## src/rtl/button_input_capture_if.sv

```systemverilog
// Player-button bundle between the button front end and the game controller.
// The controller side drives the raw levels and enable; the front end returns the accepted press.
interface button_input_capture_if;
   logic [3:0] btn_raw;
   logic       enable;
   logic [3:0] user_input;
   logic       input_valid;
   logic       multi_press_err;
   logic [3:0] btn_held;

   modport master (
      output btn_raw,
      output enable,
      input  user_input,
      input  input_valid,
      input  multi_press_err,
      input  btn_held
   );

   modport slave (
      input  btn_raw,
      input  enable,
      output user_input,
      output input_valid,
      output multi_press_err,
      output btn_held
   );
endinterface

```

## src/rtl/button_input_capture.sv

```systemverilog
// Synchronizes and debounces the four Simon Says buttons and turns a clean
// single-button press into a one-cycle accept strobe, or a reject strobe for chords.
module button_input_capture #(
   parameter int DEBOUNCE_CYCLES = 16,
   parameter int CNT_W           = 16
) (
   input logic                   clk,
   input logic                   rst,
   button_input_capture_if.slave bus
);

   typedef enum logic {
      IDLE,
      WAIT_RELEASE
   } state_e;

   localparam logic [CNT_W-1:0] CNT_LAST = CNT_W'(DEBOUNCE_CYCLES - 1);

   logic [3:0]       sync1_q, sync2_q;
   logic [3:0]       stable_q, stable_d;
   logic [3:0]       stableDly_q;
   logic [CNT_W-1:0] cnt_q [4];
   logic [CNT_W-1:0] cnt_d [4];
   logic [1:0]       warm_q, warm_d;
   state_e           state_q, state_d;
   logic [3:0]       userInput_q, userInput_d;
   logic             inputValid_q, inputValid_d;
   logic             multiErr_q, multiErr_d;

   logic [3:0]       rise;
   logic             singleRise;
   logic             noOtherHeld;
   logic             releaseSeen;

   always_comb begin
      stable_d = stable_q;
      for (int i = 0; i < 4; i++) begin
         cnt_d[i] = '0;
         if (sync2_q[i] != stable_q[i]) begin
            if (cnt_q[i] == CNT_LAST) begin
               stable_d[i] = sync2_q[i];
            end else begin
               cnt_d[i] = cnt_q[i] + CNT_W'(1);
            end
         end
      end
   end

   assign rise        = stable_q & ~stableDly_q;
   assign singleRise  = (rise != 4'd0) && ((rise & (rise - 4'd1)) == 4'd0);
   assign noOtherHeld = (stable_q & ~rise) == 4'd0;

   // The sync flops are cleared by reset, so "released" only counts once the
   // pipeline has refilled with real samples; a button held through reset stays blocked.
   assign warm_d      = (warm_q == 2'd2) ? warm_q : warm_q + 2'd1;
   assign releaseSeen = (warm_q == 2'd2) && (stable_q == 4'd0) &&
                        (sync1_q == 4'd0) && (sync2_q == 4'd0);

   always_comb begin
      state_d      = state_q;
      userInput_d  = userInput_q;
      inputValid_d = 1'b0;
      multiErr_d   = 1'b0;
      case (state_q)
         IDLE: begin
            if (!bus.enable) begin
               state_d = WAIT_RELEASE;
            end else if (singleRise && noOtherHeld) begin
               userInput_d  = rise;
               inputValid_d = 1'b1;
               state_d      = WAIT_RELEASE;
            end else if (rise != 4'd0) begin
               multiErr_d = 1'b1;
               state_d    = WAIT_RELEASE;
            end
         end
         WAIT_RELEASE: begin
            if (releaseSeen && bus.enable) begin
               state_d = IDLE;
            end
         end
         default: state_d = WAIT_RELEASE;
      endcase
   end

   always_ff @(posedge clk or posedge rst) begin
      if (rst) begin
         sync1_q      <= '0;
         sync2_q      <= '0;
         stable_q     <= '0;
         stableDly_q  <= '0;
         for (int i = 0; i < 4; i++) begin
            cnt_q[i] <= '0;
         end
         warm_q       <= '0;
         state_q      <= WAIT_RELEASE;
         userInput_q  <= '0;
         inputValid_q <= 1'b0;
         multiErr_q   <= 1'b0;
      end else begin
         sync1_q      <= bus.btn_raw;
         sync2_q      <= sync1_q;
         stable_q     <= stable_d;
         stableDly_q  <= stable_q;
         for (int i = 0; i < 4; i++) begin
            cnt_q[i] <= cnt_d[i];
         end
         warm_q       <= warm_d;
         state_q      <= state_d;
         userInput_q  <= userInput_d;
         inputValid_q <= inputValid_d;
         multiErr_q   <= multiErr_d;
      end
   end

   assign bus.user_input      = userInput_q;
   assign bus.input_valid     = inputValid_q;
   assign bus.multi_press_err = multiErr_q;
   assign bus.btn_held        = stable_q;

endmodule

```

## src/flat_wrapper.sv

```systemverilog
// flat-port wrapper written by rule: the top's interface ports become plain ports
module button_input_capture_flat 
#(
   parameter int DEBOUNCE_CYCLES = 16,
   parameter int CNT_W           = 16
)
  (clk, rst, bus_btn_raw, bus_enable, bus_user_input, bus_input_valid, bus_multi_press_err, bus_btn_held);
  button_input_capture_if bus_i ();
  input logic clk;
  input logic rst;
  input wire logic [$bits(bus_i.btn_raw)-1:0] bus_btn_raw;
  input wire logic [$bits(bus_i.enable)-1:0] bus_enable;
  output wire logic [$bits(bus_i.user_input)-1:0] bus_user_input;
  output wire logic [$bits(bus_i.input_valid)-1:0] bus_input_valid;
  output wire logic [$bits(bus_i.multi_press_err)-1:0] bus_multi_press_err;
  output wire logic [$bits(bus_i.btn_held)-1:0] bus_btn_held;
  assign bus_i.btn_raw = bus_btn_raw;
  assign bus_i.enable = bus_enable;
  assign bus_user_input = bus_i.user_input;
  assign bus_input_valid = bus_i.input_valid;
  assign bus_multi_press_err = bus_i.multi_press_err;
  assign bus_btn_held = bus_i.btn_held;
  button_input_capture #(.DEBOUNCE_CYCLES(DEBOUNCE_CYCLES), .CNT_W(CNT_W)) u_core (.clk(clk), .rst(rst), .bus(bus_i));
endmodule
```

## config.mk

```make
export PLATFORM = asap7
export DESIGN_NAME = button_input_capture_flat
export DESIGN_NICKNAME = d
export VERILOG_FILES = /design/src/rtl/button_input_capture_if.sv /design/src/rtl/button_input_capture.sv /design/src/flat_wrapper.sv
export SDC_FILE = /design/constraint.sdc
export NUM_CORES = 1
export LEC_CHECK = 0
export BUFFER_PORTS_ARGS = -buffer_cell BUFx2_ASAP7_75t_R
export CAP_MARGIN = 10
export CORE_MARGIN = 0.5
export CORE_UTILIZATION = 30
export CORNER = TC
export CTS_CLUSTER_DIAMETER = 5
export CTS_CLUSTER_SIZE = 12
export DETAILED_ROUTE_END_ITERATION = 12
export PLACE_DENSITY_LB_ADDON = 0.2
export SYNTH_ARGS = -nofsm -noshare
export SYNTH_HDL_FRONTEND = slang
export SYNTH_SLANG_ARGS = --single-unit
```

## constraint.sdc

```tcl
# times in ps, capacitances in fF
create_clock -name clk -period 540 [get_ports clk]
set_input_delay 27 -clock clk [delete_from_list [all_inputs] [get_ports clk]]
set_output_delay 27 -clock clk [all_outputs]
set_load 2 [all_outputs]
```

==> results of run 1 <==
-- cell usage in the layout, fill, tap and decap left out, drive strengths merged, types with 15 or more instances in the layout --
master	Yosys	final
DFFASRHQN	89	89
INV	26	29
BUF	10	45
TIEHI	1	89
XOR2	15	15
NAND2	38	38
OAI21	17	17
OR3	23	23
AND3	49	49
AND4	23	23
-- area by class of cell --
cell class,count,area (um2),share of cell area [%]
Sequential cell,89,33.7,48.6
Multi-Input combinational cell,233,23.4,33.7
Tie cell,89,3.89,5.61
Tap cell,102,2.97,4.28
Timing Repair Buffer,32,2.35,3.38
Clock buffer,13,1.68,2.42
Inverter,26,1.17,1.68
Clock inverter,3,0.233,0.336
-- sequential cells by signal (all words and copies together), names as in the netlist --
name                        flops
u_core.bus.user_input           4
u_core.sync1_q                  4
u_core.cnt_q                   64
u_core.bus.btn_held             4
u_core.stableDly_q              4
u_core.bus.multi_press_err      1
u_core.bus.input_valid          1
u_core.sync2_q                  4
u_core.warm_q                   2
u_core.state_q                  1
-- per-layer routing --
metal | vias to the layer above | GRT usage [%] | part of all wire [%]
M3 | 101 | 9.77 | 47
M2 | 2111 | 13.2 | 46
M4 | 18 | 1.25 | 4.0
M5 | 0 | 2.22 | 2.7
M6 | 0 | 0 | 0
M7 | - | 0 | 0
M1 | 1405 | - | -
-- power breakdown --
group          total [uW]  switching, uW  internal [uW]  leakage, uW
Sequential            121           3.73            117       0.0131
Clock                 126           66.1           60.2      0.00242
Combinational        20.6           13.2           7.36       0.0297
Total                 268           83.0            184       0.0452
-- what timing repair did --
item,4_1_cts,5_1_grt
endpoints found under the setup margin,0,0
hold endpoints to repair,57,0
hold buffers,15,0
-- worst paths after layout --
kind | end | slack (ps) | depth (start not counted)
min in group clk | u_core.state_q | 11 | 4
hold / removal | u_core.cnt_q[44] | 2 | 3
setup reg to reg | u_core.cnt_q[46] | 196 | 5
max in group asynchronous | u_core.cnt_q[11] | 413 | 4
setup / recovery | u_core.cnt_q[46] | 196 | 5
hold reg to reg | u_core.sync2_q[2] | 51 | 1
-- critical path: stages, from the launching register on --
cell	delay, ps
DFFASRHQNx1	79
OR4x1	60
OR5x1	79
OR4x1	60
OAI21x1	17
OA211x2	30
-- per-stage QoR --
step                instance area, um2  std cells
floorplan                         62.9        447
global placement                  66.4        556
detailed placement                66.4        556
CTS                               69.4        587
global route                      69.4        587
finish                            69.4        587
-- logic make-up after synthesis --
| logic type | count (synthesis) |
|---|---|
| compound gates | 37 |
| xor+xnor | 17 |
| fa+ha+maj | 1 |
| buf+inv | 36 |
| flops | 89 |
| other cells | 1 |
| simple gates | 178 |
==> impl_summary.md, run 1 <==
Status
The run finished with clean final reports.

Synthesis
For this run, asynchronously set or reset flops after synthesis account for 100%. The synthesized netlist devotes 7.03% of its cell area to compound gates. Ranked by instance count, the synthesized netlist is headed by 89 x DFFASRHQNx1, 48 x AND3x1, 38 x NAND2x1. After Yosys synthesis, and, or, nand and nor cells account for between 20 and 30% of the synthesized area. The sequential cell area fraction in the yosys report is between 50 and 60%. The cell count after synthesis is 359. By area, the combinational part of the netlist is dominated by simple AND/OR/NAND/NOR gates. The synthesized design spends more area on one cell type than any other, namely DFFASRHQNx1.

For this run, the number of Yosys warnings is 1. The most instantiated library cell after synthesis is DFFASRHQNx1. The netlist uses 28 different library cells. Sorting the synthesized cells by area gives the leading types as DFFASRHQNx1 57%, AND3x1 7.1%, NAND2x1 5.6%. Averaged over all synthesized cells, the footprint is 0.165 um2.

The share of synthesized cell area in full adder, half adder and majority cells is less than 1%. The synthesized netlist devotes under 10% of its cell area to XOR and XNOR gates. The netlist area before placement is 59.1 um2. Synthesis inferred 89 register bits. The share of the synthesized area in the top cell type is 57.1%. The top flip-flop cell by instance count after synthesis is DFFASRHQNx1.

Floorplanning
The core region is between 150 and 200 um2. The die extent in x is 15.0 um. The die covers roughly 230 um2. For this design the top-level I/O count stands at 17. The effective utilization at floorplan is 30.7%. The site row count is 51.

The die span in y is approximately 15 um.

Clock network
Counting the buffers created by CTS gives 9. For the worst-skew pair, the clock arrives at the later sink with an insertion delay of 65 ps. The post-cts gate resize count is 0. The clock tree root buffer cell is BUFx4.

Counting every sink on the clock net gives 89. The clock tree from TritonCTS is built. Counting along the longest clock path gives a buffer depth of 2. After clock tree synthesis, the setup repair step added 0 buffers. After clock tree synthesis, the clock-pin slew on the worst setup and hold paths is 27 ps. In this run the number of H-tree levels came out at 3.

Route
The length of routed M4 wiring is 37 um. Summing over every cut layer, the via total after detailed routing is approximately 3600. After detailed routing, the M3 layer carries 437 um of wire. The final layout contains routed wiring with a total length of just over 900 um.

The M2 wire length is 427 um. The post-detailed-route count of antenna-violating nets is 0. The first routing iteration left ~100 violations. The detail-routed via count per cell is 6.19. In the routed design, unresolved DRC markers number 0. The routed wirelength normalized by instance count is between 1.5 and 2 um. The pre-antenna-repair detailed-routing pass consisted of 2 iterations.

Critical path
STA classifies the critical path endpoint as a flop. The data required time of the worst path is 588 ps. The arrival time of data at the critical path endpoint is roughly 400 ps.

Tracing the worst setup path back leads to its startpoint at u_core.cnt_q[32]. The classification of the worst setup path is flop to flop. STA classifies the critical path startpoint as a flop.

The highest net fanout along the worst path is 9. The startpoint identified for the worst register-to-register timing path is u_core.cnt_q[32].

STA
Adding up every negative setup slack in the final design gives 0 ps. The final critical path time including I/O delays and setup is about 340 ps. The number of endpoints with negative hold slack in the final report was 0. The share of the cycle needed by the critical path after routing is a little under two thirds. The slew at the pin with the worst max-slew slack is approximately 180 ps. In the post-route analysis, the smallest setup slack over all paths is 196 ps. The achievable frequency is about 2.9 GHz.

The number of setup violations in the final report is 0. The headroom to the max-slew limit is between 40% and 50%. Setup repair after global routing left no endpoint under its margin. Across the routed clock network, the largest skew measured is 4.38 ps. The max-slew violation count is 0. The worst-case hold slack is about 1.9 ps.

Finish
The number of antenna diodes in the final layout is 0. The number of nets in the layout is 487. The final standard cell utilization of the core is approximately 36%. The layout has 958 filler cells.

Cells with a size suffix above 1 make up about a fifth of the layout. The area growth from synthesis to layout is 17.5%.

Flow run
The max-cap violation count is 0.

Power
Total power for the finished layout comes to roughly 270 uW. The reported leakage power is 0.0452 uW. The worst ir drop on vdd is 1.02 mV. Power spread over the standard cell area amounts to around 3900 mW/mm2.

Hold path
The path class of the tightest hold or removal check is primary input to asynchronous set/reset pin.

Placed design
The estimated wirelength of the detail-placed design is 626 um. The setup slack after placement is 198 ps. Input and output buffers added on the ports amount to 16. Routability-driven placement finished with a final weighted congestion of about 0.53.

GRT
The total overflow left after global routing is 0. The maximum number of pins on one net before global-route repair is 54. The first global-routing pass estimated around 1.6 mm of wire. Global routing consumed, over all layers together, 5.34% of the routing resources. The number of global-route vias before repair was between 3000 and 4000.
No activity file was read; power rests on OpenSTA's default activity.
==> run 2, diff against run 1 <==
==> constraint.sdc (replaced) <==
# times in ps, capacitances in fF
create_clock -name clk -period 300 [get_ports clk]
set_input_delay 15 -clock clk [delete_from_list [all_inputs] [get_ports clk]]
set_output_delay 15 -clock clk [all_outputs]
set_load 2 [all_outputs]
==> impl_summary.md, run 2 (synthesized netlist as in run 1, its figures left out) <==
Hold path
The worst min-delay path category is primary input to flop. The critical hold path startpoint is bus_enable. The worst hold path passes through 4 cells. The endpoint of the worst hold path is u_core.bus.multi_press_err.

Route
The post-detailed-route count of antenna-violating nets is 0. Detailed routing inserted a total of around 3800 vias. The count of TritonRoute iterations in the first routing pass is 3.

The routed wirelength normalized by instance count is 1.56 um. After detailed routing, the number of remaining DRC violations is 0. The routed design has around 970 um of wire. Using the TritonRoute via totals, the vias-per-cell ratio works out to 6.16. In this run, the number of DRC markers left after iteration 0 of detailed routing was 126.

STA
The routed design could run at a clock period as short as slightly below 300 ps. The max-slew violation count is 0. The number of endpoints with negative hold slack in the final report is 0. Timing would allow up to roughly 3.4 GHz. The headroom to the max-slew limit is between 50% and 60%. The slack of the critical path is approximately 7.8 ps. At the pin with the least slew margin, the transition time is between 150 and 200 ps. Across the routed clock network, the largest skew measured is about 4.4 ps. The share of the cycle needed by the critical path after routing is just under 100%. The number of setup violations in the final report is 0.

Hold timing on the final database bottoms out at a slack of about 5.2 ps. Setup repair after global routing left no endpoint under its margin.

Critical path
Counting cells, the worst reg-to-reg path comes to 5. The critical path capture point type is a flop. The highest net fanout along the worst path is 5. The setup path with the least slack is of type flop to flop. The startpoint of the worst setup timing path is u_core.cnt_q[5].

In this run the critical register-to-register path is launched from u_core.cnt_q[5]. The arrival time of data at the critical path endpoint is 339 ps. The endpoint of the lowest-slack register-to-register path is u_core.cnt_q[12].

The data required time of the worst path is between 300 and 400 ps. Setup slack on the worst reg-to-reg path comes out at between 7 and 8 ps. STA classifies the critical path startpoint as a flop.

Clock network
In this run, CTS created clock tree buffers numbering 9. The clock tree root buffer cell is BUFx4. In this run the deepest clock path goes through 2 buffers. CTS built an H-tree with a depth of 3. The clock insertion delay at the later pin of the skew report is ~64 ps.

The clock tree from TritonCTS is built. The clock input transition at the sequential cells of the worst setup and hold paths is about 25 ps. The tree built by TritonCTS fans out to 89 sinks.

GRT
The number of global-route vias before repair came to ~3600. For this run the aggregate overflow at the end of global routing stands at 0. The first global-routing pass estimated 1.65 mm of wire. Entering global routing, the biggest net connects 32 pins. The total routing resource utilization after global routing is 5.59%.

Floorplanning
The site row count is between 50 and 60. The die covers 226 um2. The die span in y is between 15 and 20 um. The area of the core region is a little under 200 um2. For this configuration, the core starts out at a cell density of a little under a third. In this run the horizontal extent of the chip is about 15 um. The number of top-level pins is 17.

Placed design
The setup slack after placement is between 10 and 15 ps. Summing all placed instances gives a cell area of ~70 um2. Once detailed placement completed, the half-perimeter wirelength came to slightly below 700 um. The routability-driven placement congestion ratio is roughly 0.54. The number of I/O port buffers is 16.

Finish
The sequential cells in the finished layout cover a total of between 30 and 40 um2. In the layout the commonest cells are 89 x DFFASRHQNx1, 89 x TIEHIx1, 48 x AND3x1, 38 x NAND2x1, 37 x BUFx2. The number of nets in the layout is 525.

The finished cells cover 72.3 um2. The register with the most flip-flops in the layout has 64 of them. The area of the multi-input gates is 23.4 um2. The antenna diode count is 0.

The filler cells instantiated in the layout total ~940. The register name with the most flops is u_core.cnt_q. The signed area change from the synthesized netlist to the final layout is 22.3%. In the final layout, the share of cells above drive strength 1 is approximately a quarter.

Power
The proportion of power drawn by the clock network is 41.2%. The design internal power is about 300 uW. Dividing total power by cell area gives a power density of 6150 mW/mm2. The sequential share of power is 48.2%.

The switching power of the nets is around 140 uW. In this run switching power makes up between 30% and 40% of total power. Summed over all cells, the static leakage comes to 0.0510 uW. The logic gate share of total power is between 10% and 20%. The worst ir drop on vdd is 1.96 mV.

The design draws about 440 uW.

Status
The run finished with clean final reports.

Flow run
Across the run, the number of max-cap violations was 0.
[run 2: cell types whose count changed in the layout (fill, tap and decap cells not counted), sizes merged]
cell  delta
BUF     +36
[run 2: what timing repair did]
action,4_1_cts,5_1_grt
endpoints found under the hold margin,34,0
setup buffers,0,0
hold buffers,20,0
resized for setup,0,1
endpoints found under the setup margin,0,1
[run 2: worst max path at each step]
stage                       end  depth (start not counted)  slack [ps]
6_report       u_core.cnt_q[12]                          5           8
5_1_grt        u_core.cnt_q[12]                          5           2
4_1_cts        u_core.cnt_q[46]                          5           8
3_5_place_dp   u_core.cnt_q[12]                          5          12
3_3_place_gp   u_core.cnt_q[15]                          5          14
2_1_floorplan  u_core.cnt_q[30]                          6         -15
[run 2: metal layers]
layer,wire length (um),global-route usage (%),part of all wire (%)
M2,447,13.7,46
M3,464,10.4,48
M4,37,1.38,3.8
M5,24,2.21,2.5
M6,0,0,0
M7,0,0,0
[run 2: cell type report]
type                       instances  area share, %
sequential                        89           46.7
timing repair buffer              70           7.91
tie                               89           5.39
multi-input combinational        233           32.4
inverter                          26           1.59
tap                              102           4.12
clock inverter                     3          0.303
clock buffer                      11           1.61
[run 2: power groups by stage]
stage / sequential, uW / clock [uW] / combinational (uW)
after CTS: 214 / 190 / 47.1
after floorplan: 223 / 0 / 29.6
after global routing: 215 / 201 / 50.5
final: 214 / 183 / 47.0
after global placement: 221 / 0 / 42.5
after detailed placement: 221 / 0 / 42.7
[run 2: critical path: stages (launching register included)]
cell and delay [ps]:
DFFASRHQNx1 75, OR4x1 49, OR4x1 53, OR3x1 43, XOR2x2 37, AND2x2 19
[run 2: through the flow]
step                      util [%]  setup TNS (ps)  instances
after floorplan                  -           -48.1        447
after global placement        36.0               0        589
after detailed placement      36.0               0        589
after CTS                     37.5               0        623
after global routing          37.5               0        623
final                         37.5               0        623
==> run 3, diff against run 2 <==
--- a/config.mk
+++ b/config.mk
@@ -7,6 +7,9 @@
 export LEC_CHECK = 0
 export BUFFER_PORTS_ARGS = -buffer_cell BUFx2_ASAP7_75t_R
 export CAP_MARGIN = 10
+export CELL_PAD_IN_SITES_DETAIL_PLACEMENT = 1
+export CELL_PAD_IN_SITES_GLOBAL_PLACEMENT = 1
+export CORE_ASPECT_RATIO = 2
 export CORE_MARGIN = 0.5
 export CORE_UTILIZATION = 30
 export CORNER = TC
==> impl_summary.md, run 3 (synthesized netlist as in run 1, its figures left out) <==
STA
The number of endpoints with negative hold slack in the final report is 0. The worst clock skew is ~4.9 ps. The headroom to the max-slew limit is 62.0%.

The slew at the pin with the worst max-slew slack is approximately 120 ps. The final critical path time including I/O delays and setup is around 290 ps. The max-slew violation count is 0. Adding up every negative setup slack in the final design gives 0 ps. The share of the cycle needed by the critical path after routing is around 100%. Derived from the worst setup path, the maximum achievable clock frequency is between 3 and 4 GHz. Setup violations remaining at the end of the flow were counted as 0. Setup repair after global routing left no endpoint under its margin. The worst-case hold slack is 0.558 ps.

Route
For this run, design rule violations remaining after detail routing come to 0. In the routed layout, each cell is associated on average with a via count of approximately 5.6. The detailed router finished its first iteration with 96 violations.

The count of TritonRoute iterations in the first routing pass is 3. After detailed routing, the average wire length per cell comes to about 1.6 um. The routed design has between 1 and 1.5 mm of wire. The routed via count is 3747. The count of nets left with antenna violations once routing finished came out at 0.

Critical path
The worst register-to-register path begins at u_core.cnt_q[34]. By startpoint and endpoint, the worst setup path is classified as flop to flop. The depth of the worst register-to-register path is 5. The data required time of the worst path is 350 ps. The slack of the worst reg-to-reg path is approximately 7.3 ps. The critical path capture point type is a flop. The highest net fanout along the worst path is 9. The startpoint type of the worst setup path is a flop. Data on the critical path arrives at its endpoint at between 300 and 400 ps. In this run the critical register-to-register path is captured at u_core.cnt_q[46].

Finish
Leaving out fill and tap cells, the most frequent cells in the layout are 89 x DFFASRHQNx1, 89 x TIEHIx1, 48 x AND3x1, 38 x NAND2x1, 37 x BUFx2. Of the cells placed in the final design, the portion with a size suffix greater than 1 is 26.3%. The register with the most flip-flops in the layout has 64 of them. The final layout contains roughly 530 nets. The signed area change from the synthesized netlist to the final layout is 25.2%. The filler cell count is between 1000 and 1500. The antenna diode count is 0. Ranked by flip-flop count, first place goes to u_core.cnt_q.

GRT
The first global-routing pass estimated roughly 1.8 mm of wire. The number of global-route vias before repair is between 3000 and 4000. The maximum number of pins on one net before global-route repair is 28. Global routing finished with a remaining overflow of 0.

Global routing used just over 6% of the available tracks across all layers.

Clock network
The maximum buffer depth of the clock tree is 2. The H-tree was split into 3 levels. The clock tree root buffer cell is BUFx4. The clock input transition at the sequential cells of the worst setup and hold paths is about 26 ps. The clock net sink count is 89. The TritonCTS buffer count is 9.

Clock latency on the worst-skew pair, taken at its later pin, is about 66 ps. TritonCTS built the clock tree.

Floorplanning
The die extent in x is roughly 11 um. The area of the core region is between 150 and 200 um2. The initialized floorplan defines 73 standard-cell rows. In this run the vertical extent of the chip is between 20 and 25 um.

The initial utilization of the core area, before any placement, comes to 30.3%. The number of top-level pins is 17. The floorplan step defined a die boundary enclosing 228 um2.

Flow run
The max-cap violation count is 0.

Placed design
At the end of routability-driven placement, the weighted congestion stood at roughly 0.5. Detailed placement finished with a half-perimeter wire length of 791 um. Input and output buffers added on the ports amount to 16.

Hold path
The worst min-delay path category is primary input to asynchronous set/reset pin.

Status
The run finished with clean final reports.

Power
Across the VDD grid, the largest voltage drop is roughly 2.3 mV. The reported leakage power is around 0.052 uW. The cell area power density is between 6000 and 7000 mW/mm2.
## run 3: cell types whose count changed in the layout (fill, tap and decap cells not counted)
cell    before  now
BUFx10       0    3
INVx3        3    2
BUFx6f       2    0
INVx4        0    1
BUFx3       32   35
BUFx8        1    0
## run 3: metal layers
metal | global-route usage (%) | wire (um) | vias to the layer above
M1 | - | - | 1483
M6 | 0 | 0 | 0
M4 | 1.08 | 28 | 12
M3 | 14.0 | 624 | 66
M5 | 2.23 | 22 | 0
M7 | 0 | 0 | -
M2 | 12.2 | 395 | 2186
## run 3: repair_timing
item                       CTS  global route
hold endpoints to repair    29             0
setup buffers                0             2
setup endpoints to repair    2             3
hold buffers                20             0
gates resized for setup      1             0
## run 3: cell type report
cell class / instances / area [um2] / share of cell area, %
inverter: 26 / 1.15 / 1.56
timing repair buffer: 71 / 5.69 / 7.69
clock buffer: 13 / 1.60 / 2.17
tie: 89 / 3.89 / 5.26
clock inverter: 3 / 0.233 / 0.315
multi-input combinational: 233 / 23.4 / 31.6
sequential: 89 / 33.7 / 45.6
tap: 146 / 4.26 / 5.76
## run 3: worst max path at each step
stage	from	endpoint	slack, ps
floorplan	u_core.cnt_q[16]	u_core.cnt_q[30]	-15
CTS	u_core.cnt_q[34]	u_core.cnt_q[46]	3
detailed placement	u_core.cnt_q[34]	u_core.cnt_q[45]	-4
finish	u_core.cnt_q[34]	u_core.cnt_q[46]	7
global route	u_core.cnt_q[34]	u_core.cnt_q[45]	1
global placement	u_core.cnt_q[34]	u_core.cnt_q[45]	2
## run 3: where the power goes
part           switching [uW]  internal [uW]
combinational            28.1           18.7
clock                     119            103
sequential               4.11            210
total                     151            332
## run 3: worst max-delay path, stage by stage (launching register included)
cell and delay (ps):
DFFASRHQNx1 69, OR4x1 44, OR5x2 74, OR4x1 47, OAI21x1 14, OA211x2 29
## run 3: stage by stage
step                power (uW)  std cells  worst slack (ps)  area (um2)  util, %
finish                     483        670              7.28        74.0     38.0
global route               502        670              1.11        74.0     38.0
CTS                        489        668              2.98        73.8     37.9
detailed placement         264        632             -3.83        70.5     36.2
global placement           263        632              2.43        70.5     36.2
floorplan                  253        447             -15.4        62.9        -
